`src/rtl/montador_linha_if.sv`:
```
// montador_linha_if: beat input bus and line output handshake of the line
// assembler. The slave modport is the assembler's view; master is the view of
// whatever drives beats and consumes lines.
interface montador_linha_if #(
    parameter int TAM_BEAT     = 64,
    parameter int TAM_LINHA    = 512,
    parameter int TAM_ENDERECO = 64
) ();
    logic                    beat_valido;
    logic [TAM_BEAT-1:0]     beat_dado;
    logic [TAM_ENDERECO-1:0] beat_endereco;
    logic                    beat_ultimo;
    logic                    beat_pronto;
    logic [TAM_LINHA-1:0]    linha_cache;
    logic [TAM_ENDERECO-1:0] endereco;
    logic                    linha_valida;
    logic                    linha_pronta;

    modport slave (
        input  beat_valido, beat_dado, beat_endereco, beat_ultimo, linha_pronta,
        output beat_pronto, linha_cache, endereco, linha_valida
    );

    modport master (
        output beat_valido, beat_dado, beat_endereco, beat_ultimo, linha_pronta,
        input  beat_pronto, linha_cache, endereco, linha_valida
    );
endinterface

```
`src/rtl/montador_linha.sv`:
```
// montador_linha: assembles 8-beat bursts of 64-bit beats into 512-bit cache
// lines tagged with their line-aligned address and queues them in a small FIFO.
// Malformed bursts are dropped with a one-cycle erro_protocolo pulse.
// Optional feature: define MONTADOR_FILTRO_ZERO_EN to drop all-zero lines and
// count them in contador_zeros (tied to 0 otherwise).
module montador_linha #(
    parameter int TAM_BEAT     = 64,
    parameter int TAM_LINHA    = 512,
    parameter int TAM_ENDERECO = 64,
    parameter int PROF_FILA    = 4
) (
    input  logic                       clk,
    input  logic                       reset,
    montador_linha_if.slave            bus,
    output logic [$clog2(PROF_FILA):0] nivel_fila,
    output logic                       erro_protocolo,
    output logic [15:0]                contador_zeros
);
    localparam int BEATS = TAM_LINHA / TAM_BEAT;
    localparam int IW    = $clog2(BEATS);
    localparam int AW    = $clog2(PROF_FILA);
    localparam int OFS   = $clog2(TAM_LINHA / 8);
    localparam logic [IW-1:0] IND_ULTIMO = IW'(BEATS - 1);
    localparam logic [TAM_ENDERECO-1:0] MASCARA = ~TAM_ENDERECO'((64'd1 << OFS) - 64'd1);

    typedef enum logic [0:0] {
        OCIOSO   = 1'b0,
        MONTANDO = 1'b1
    } estado_t;

    estado_t                 estado_r, estado_s;
    logic [IW-1:0]           indice_r, indice_s;
    logic [TAM_LINHA-1:0]    linha_r;
    logic [TAM_LINHA-1:0]    linha_nova_s;
    logic [TAM_ENDERECO-1:0] end_r;
    logic                    aceito_s, push_s, erro_s, pop_s, cheia_s;
    logic [AW:0]             wr_ptr_r, rd_ptr_r, nivel_s;
    logic [TAM_LINHA-1:0]    mem_linha [PROF_FILA];
    logic [TAM_ENDERECO-1:0] mem_end   [PROF_FILA];
`ifdef MONTADOR_FILTRO_ZERO_EN
    logic                    zero_s;
    logic [15:0]             contador_zeros_r;
`endif

    // Occupancy is the pointer difference; the extra pointer bit separates full from empty.
    assign nivel_s      = wr_ptr_r - rd_ptr_r;
    assign cheia_s      = (nivel_s == (AW + 1)'(PROF_FILA));
    assign nivel_fila   = nivel_s;

    // Only the line-completing beat has to wait for FIFO space.
    assign bus.beat_pronto  = ~((indice_r == IND_ULTIMO) & cheia_s);
    assign aceito_s         = bus.beat_valido & bus.beat_pronto;
    assign bus.linha_valida = (nivel_s != '0);
    assign pop_s            = bus.linha_valida & bus.linha_pronta;

    // The final beat goes straight into the FIFO entry together with the seven held beats.
    assign linha_nova_s = {bus.beat_dado, linha_r[TAM_LINHA-TAM_BEAT-1:0]};

    // Head outputs read as zero while empty, so they are zero immediately on reset.
    assign bus.linha_cache = bus.linha_valida ? mem_linha[rd_ptr_r[AW-1:0]] : '0;
    assign bus.endereco    = bus.linha_valida ? mem_end[rd_ptr_r[AW-1:0]]   : '0;

`ifdef MONTADOR_FILTRO_ZERO_EN
    function automatic logic linha_zero(input logic [TAM_LINHA-1:0] l);
        return (l == '0);
    endfunction
`endif

    // Burst FSM: next state, beat index, push and protocol-error decisions.
    always_comb begin
        estado_s = estado_r;
        indice_s = indice_r;
        push_s   = 1'b0;
        erro_s   = 1'b0;
`ifdef MONTADOR_FILTRO_ZERO_EN
        zero_s   = 1'b0;
`endif
        if (aceito_s) begin
            case (estado_r)
                OCIOSO: begin
                    if (bus.beat_ultimo) begin
                        erro_s   = 1'b1;
                        estado_s = OCIOSO;
                        indice_s = '0;
                    end else begin
                        estado_s = MONTANDO;
                        indice_s = IW'(1);
                    end
                end
                MONTANDO: begin
                    if (indice_r == IND_ULTIMO) begin
                        estado_s = OCIOSO;
                        indice_s = '0;
                        if (bus.beat_ultimo) begin
`ifdef MONTADOR_FILTRO_ZERO_EN
                            if (linha_zero(linha_nova_s)) begin
                                zero_s = 1'b1;
                            end else begin
                                push_s = 1'b1;
                            end
`else
                            push_s = 1'b1;
`endif
                        end else begin
                            erro_s = 1'b1;
                        end
                    end else if (bus.beat_ultimo) begin
                        erro_s   = 1'b1;
                        estado_s = OCIOSO;
                        indice_s = '0;
                    end else begin
                        indice_s = indice_r + IW'(1);
                    end
                end
                default: begin
                    estado_s = OCIOSO;
                    indice_s = '0;
                end
            endcase
        end else begin
            estado_s = estado_r;
        end
    end

    // FSM state, partial line, latched address and the registered error pulse.
    always_ff @(posedge clk or negedge reset) begin
        if (!reset) begin
            estado_r       <= OCIOSO;
            indice_r       <= '0;
            linha_r        <= '0;
            end_r          <= '0;
            erro_protocolo <= 1'b0;
        end else begin
            estado_r       <= estado_s;
            indice_r       <= indice_s;
            erro_protocolo <= erro_s;
            if (aceito_s) begin
                linha_r[int'(indice_r) * TAM_BEAT +: TAM_BEAT] <= bus.beat_dado;
                if (estado_r == OCIOSO) begin
                    end_r <= bus.beat_endereco & MASCARA;
                end
            end
        end
    end

    // FIFO pointers; push and pop may happen in the same cycle.
    always_ff @(posedge clk or negedge reset) begin
        if (!reset) begin
            wr_ptr_r <= '0;
            rd_ptr_r <= '0;
        end else begin
            if (push_s) begin
                wr_ptr_r <= wr_ptr_r + (AW + 1)'(1);
            end
            if (pop_s) begin
                rd_ptr_r <= rd_ptr_r + (AW + 1)'(1);
            end
        end
    end

    // FIFO storage for completed lines and their addresses.
    always_ff @(posedge clk) begin
        if (push_s) begin
            mem_linha[wr_ptr_r[AW-1:0]] <= linha_nova_s;
            mem_end[wr_ptr_r[AW-1:0]]   <= end_r;
        end
    end

`ifdef MONTADOR_FILTRO_ZERO_EN
    // Saturating count of all-zero lines that were dropped.
    always_ff @(posedge clk or negedge reset) begin
        if (!reset) begin
            contador_zeros_r <= 16'h0000;
        end else if (zero_s && (contador_zeros_r != 16'hFFFF)) begin
            contador_zeros_r <= contador_zeros_r + 16'h0001;
        end
    end

    assign contador_zeros = contador_zeros_r;
`else
    assign contador_zeros = 16'h0000;
`endif

endmodule

```
`src/flat_wrapper.sv`:
```
// flat-port wrapper written by rule: the top's interface ports become plain ports
module montador_linha_flat 
#(
    parameter int TAM_BEAT     = 64,
    parameter int TAM_LINHA    = 512,
    parameter int TAM_ENDERECO = 64,
    parameter int PROF_FILA    = 4
)
  (clk, reset, nivel_fila, erro_protocolo, contador_zeros, bus_beat_valido, bus_beat_dado, bus_beat_endereco, bus_beat_ultimo, bus_linha_pronta, bus_beat_pronto, bus_linha_cache, bus_endereco, bus_linha_valida);
  montador_linha_if #(.TAM_BEAT(TAM_BEAT), .TAM_LINHA(TAM_LINHA), .TAM_ENDERECO(TAM_ENDERECO)) bus_i ();
  input  logic clk;
  input  logic reset;
  output logic [$clog2(PROF_FILA):0] nivel_fila;
  output logic erro_protocolo;
  output logic [15:0] contador_zeros;
  input wire logic [$bits(bus_i.beat_valido)-1:0] bus_beat_valido;
  input wire logic [$bits(bus_i.beat_dado)-1:0] bus_beat_dado;
  input wire logic [$bits(bus_i.beat_endereco)-1:0] bus_beat_endereco;
  input wire logic [$bits(bus_i.beat_ultimo)-1:0] bus_beat_ultimo;
  input wire logic [$bits(bus_i.linha_pronta)-1:0] bus_linha_pronta;
  output wire logic [$bits(bus_i.beat_pronto)-1:0] bus_beat_pronto;
  output wire logic [$bits(bus_i.linha_cache)-1:0] bus_linha_cache;
  output wire logic [$bits(bus_i.endereco)-1:0] bus_endereco;
  output wire logic [$bits(bus_i.linha_valida)-1:0] bus_linha_valida;
  assign bus_i.beat_valido = bus_beat_valido;
  assign bus_i.beat_dado = bus_beat_dado;
  assign bus_i.beat_endereco = bus_beat_endereco;
  assign bus_i.beat_ultimo = bus_beat_ultimo;
  assign bus_i.linha_pronta = bus_linha_pronta;
  assign bus_beat_pronto = bus_i.beat_pronto;
  assign bus_linha_cache = bus_i.linha_cache;
  assign bus_endereco = bus_i.endereco;
  assign bus_linha_valida = bus_i.linha_valida;
  montador_linha #(.TAM_BEAT(TAM_BEAT), .TAM_LINHA(TAM_LINHA), .TAM_ENDERECO(TAM_ENDERECO), .PROF_FILA(PROF_FILA)) u_core (.clk(clk), .reset(reset), .bus(bus_i), .nivel_fila(nivel_fila), .erro_protocolo(erro_protocolo), .contador_zeros(contador_zeros));
endmodule
```
`config.mk`:
```
export PLATFORM = asap7
export DESIGN_NAME = montador_linha_flat
export DESIGN_NICKNAME = d
export VERILOG_FILES = /design/src/rtl/montador_linha_if.sv /design/src/rtl/montador_linha.sv /design/src/flat_wrapper.sv
export SDC_FILE = /design/constraint.sdc
export NUM_CORES = 2
export LEC_CHECK = 0
export ABC_CLOCK_PERIOD_IN_PS = 770
export BUFFER_PORTS_ARGS = -buffer_cell BUFx3_ASAP7_75t_R
export CORE_MARGIN = 1.5
export CORE_UTILIZATION = 55
export CORNER = BC
export DETAILED_ROUTE_END_ITERATION = 7
export HOLD_SLACK_MARGIN = 10.0
export PLACE_DENSITY = 0.75
export SKIP_LAST_GASP = 1
export SLEW_MARGIN = 25
export SYNTH_ARGS = -nofsm -noshare
export SYNTH_HDL_FRONTEND = slang
export SYNTH_SLANG_ARGS = --single-unit
```
`constraint.sdc`:
```
# times in ps, capacitances in fF
create_clock -name clk -period 770 [get_ports clk]
set_clock_uncertainty 15 [all_clocks]
set_input_delay 154 -clock clk [delete_from_list [all_inputs] [get_ports clk]]
set_output_delay 154 -clock clk [all_outputs]
set_load 5 [all_outputs]
```
==> results.cfg <==
[floorplan]
fp.dieArea_um2 = 3700
dieHeight_um = 60.8
io_pins = 731
rows = 213
core_um2 = 3320
start_util = 0.553
die_x_um = 60.8

[setup_path]
endpoint = bus_endereco[13]
crit_fanout = 73
endpoint_kind = primary output
reg2reg_from = u_core.rd_ptr_r[0]
r2r-end = u_core.mem_linha[1][300]
arrival_ps = 573
rr_worst_depth = 10
crit_start = u_core.rd_ptr_r[0]
cp-start-kind = register
worstPathRequired_ps = 601
rrSetupSlack_ps = 222
crit_type = register to primary output

[pwr]
power.static_leakage_uw = 1.34
ir_drop_mv = 4.84
powerDensity_nw_per_um2 = 10400
finalPower_uw = 20400

[placement]
dpl.hpwl_mm = 29.0
placed_area_um2 = 1880
gp_congestion = 0.573
dpl_worst_slack_ps = 135
portBuffers = 702

[route]
wirelength_mm = 48.2
m4_length_mm = 7.26
wl_m3_mm = 23.9
first_iter_violations = 2949
wl_m2_mm = 15.7
drc = 0
ant_nets = 0
drt-pass1-iter-count = 5
num_vias = 124233
vias_per_cell = 8.39
wire_per_inst_um = 3.25

[clocking]
ctsResizeCount = 0
htree_levels = 4
cts_setup_buffers = 0
cts_hold_buf = 0
cts-root-buf = BUFx16f
cts_tree = built
cts-buffers-inserted = 148
clockBufferDepth = 4
clock_latency_ps = 102
path_clk_slew_ps = 17
clock-sinks = 2797

[outcome]
status = finished, final reports clean

[timing]
worst_pin_slew_ps = 315
rsz0062_at_grt = false
hold_viol_final = 0
final.min_clock_period_ps = 742
setup_viol = 0
slew_headroom = 0.0153
max_freq_ghz = 1.35
post-route-period-util = 0.964
setup_tns_ps = 0
slew_violations = 0
worst_slack_ps = 27.8

[cells_and_area]
final-seq-area_um2 = 861
layout-drive-gt1-share = 0.377
antenna_cells = 0
syn2layout_area_growth_pct = 6.99
fill_cells = 16063
final_nets = 14183
multi_input_area_um2 = 842
utilization = 0.592
final_area_um2 = 1970

[min_path]
whs_path_depth = 1
hold_start = u_core.mem_linha[0][259]
hold_path.class = register to register

[grt]
grt_use_total = 0.151
grt_max_degree = 155
grt_pass1_wl_mm = 68.7
grt_overflow = 0
first_global_vias = 109754

[job]
cap_violations = 0

[logic_synthesis]
ys_types = 31
seq_area_frac_synth = 0.468
syn_area_per_cell_um2 = 0.135
syn_inst = 13594
syn_area_um2 = 1840
ys_ff_latch = 2797
yosysWarningCount = 1
per-layer routing:
| layer | up-vias | part of all wire | global-route usage |
|---|---|---|---|
| M7 | - | 0.000083 | 0 |
| M5 | 24 | 0.024 | 0.0232 |
| M4 | 876 | 0.15 | 0.0451 |
| M6 | 4 | 0.00056 | 0 |
| M3 | 8506 | 0.50 | 0.321 |
| M2 | 70163 | 0.33 | 0.345 |
| M1 | 44660 | - | - |
Yosys cell counts, drive strengths merged:
| master | instances | area [um^2] |
|---|---|---|
| OR3 | 6 | 0.525 |
| AOI21 | 1517 | 177 |
| AND4 | 6 | 0.612 |
| OR2 | 64 | 5.60 |
| OR4 | 1 | 0.102 |
| DFFASRHQN | 517 | 196 |
| AO32 | 2 | 0.233 |
| OR5 | 3 | 0.350 |
| AO211 | 2 | 0.467 |
| DFFHQN | 2280 | 665 |
| NAND2 | 1843 | 161 |
| TIELO | 1 | 0.0437 |
| AND2 | 1584 | 139 |
| FA | 1 | 0.204 |
| AND3 | 4 | 0.350 |
| NOR3 | 1 | 0.160 |
| BUF | 1151 | 86.7 |
| INV | 1156 | 50.6 |
| OA21 | 1333 | 136 |
| XNOR2 | 7 | 1.12 |
| NOR2 | 451 | 39.5 |
| OA211 | 1140 | 133 |
| AND5 | 2 | 0.233 |
| TIEHI | 1 | 0.0437 |
| OAI21 | 2 | 0.233 |
| XOR2 | 2 | 0.321 |
| AO21 | 517 | 45.2 |
worst min path at each step:
stage	end	slack, ps
3_5_place_dp	u_core.mem_linha[0][436]	23
6_report	u_core.mem_linha[0][259]	22
3_3_place_gp	u_core.mem_linha[0][423]	22
2_1_floorplan	u_core.mem_end[0][10]	22
5_1_grt	u_core.mem_linha[0][98]	23
4_1_cts	u_core.mem_linha[0][436]	23
flip-flops by register name (all words and copies together), names as in the netlist:
| signal | cells |
|---|---|
| u_core.erro_protocolo | 1 |
| u_core.indice_r | 3 |
| u_core.linha_r | 448 |
| u_core.rd_ptr_r | 3 |
| u_core.end_r | 58 |
| u_core.mem_linha | 2048 |
| u_core.estado_r | 1 |
| u_core.wr_ptr_r | 3 |
| u_core.mem_end | 232 |
logic make-up (layout without fill, tap and decap cells):
| kind of cell | count (synthesis) | in the layout | share of synthesized area |
|---|---|---|---|
| flip-flops | 2797 | 2797 | 0.468 |
| AND/OR/NAND/NOR | 3965 | 3965 | 0.189 |
| adder cells (fa/ha/maj) | 1 | 1 | 0.000111 |
| XOR/XNOR | 9 | 9 | 0.000785 |
| AO/OA/AOI/OAI | 4513 | 4513 | 0.268 |
| buffers and inverters | 2307 | 2346 | 0.0747 |
| other | 2 | 539 | 0.0000476 |
per-stage QoR:
stage,instances,hold slack [ps]
5_1_grt,14811,22.9
4_1_cts,14797,22.8
6_report,14811,22.5
2_1_floorplan,14131,21.5
3_3_place_gp,14519,22.2
3_5_place_dp,14526,22.5
critical path, stage by stage, from the launching register on:
cell and delay [ps]:
DFFASRHQNx1 74, INVx3 54, NAND2x1 31, FAx1 20, XNOR2x2 28, XNOR2x2 35, NOR2x1 24, INVx3 62
BUFx3 46, OA21x2 28, BUFx3 18
layout by cell type (no fill, tap or decap), types with 64 or more instances in the layout:
| cell | netlist | layout |
|---|---|---|
| NAND2x1 | 1842 | 1842 |
| BUFx6f | 7 | 94 |
| DFFASRHQNx1 | 517 | 517 |
| AO21x1 | 517 | 514 |
| NOR2x1 | 451 | 451 |
| AOI21x1 | 1517 | 1517 |
| TIEHIx1 | 1 | 517 |
| BUFx24 | 0 | 139 |
| OR2x2 | 64 | 64 |
| OA211x2 | 1140 | 1140 |
| INVx1 | 1156 | 1155 |
| AND2x2 | 1584 | 1584 |
| BUFx3 | 114 | 803 |
| DFFHQNx1 | 2280 | 2280 |
| OA21x2 | 1333 | 1333 |
report_power, final:
part           internal, uW  total (uW)  switching (uW)
Sequential             5760        6350             583
Clock                  2940        4980            2050
Combinational          4080        9070            4990
Total                 12800       20400            7620
cell type report:
| cell class | instances | share of cell area |
|---|---|---|
| Clock buffer | 224 | 0.0383 |
| Clock inverter | 47 | 0.00316 |
| Inverter | 1156 | 0.0257 |
| Multi-Input combinational cell | 8488 | 0.428 |
| Sequential cell | 2797 | 0.437 |
| Tap cell | 641 | 0.00950 |
| Tie cell | 539 | 0.0120 |
| Timing Repair Buffer | 919 | 0.0462 |
Power figures use the tool's default switching activity.
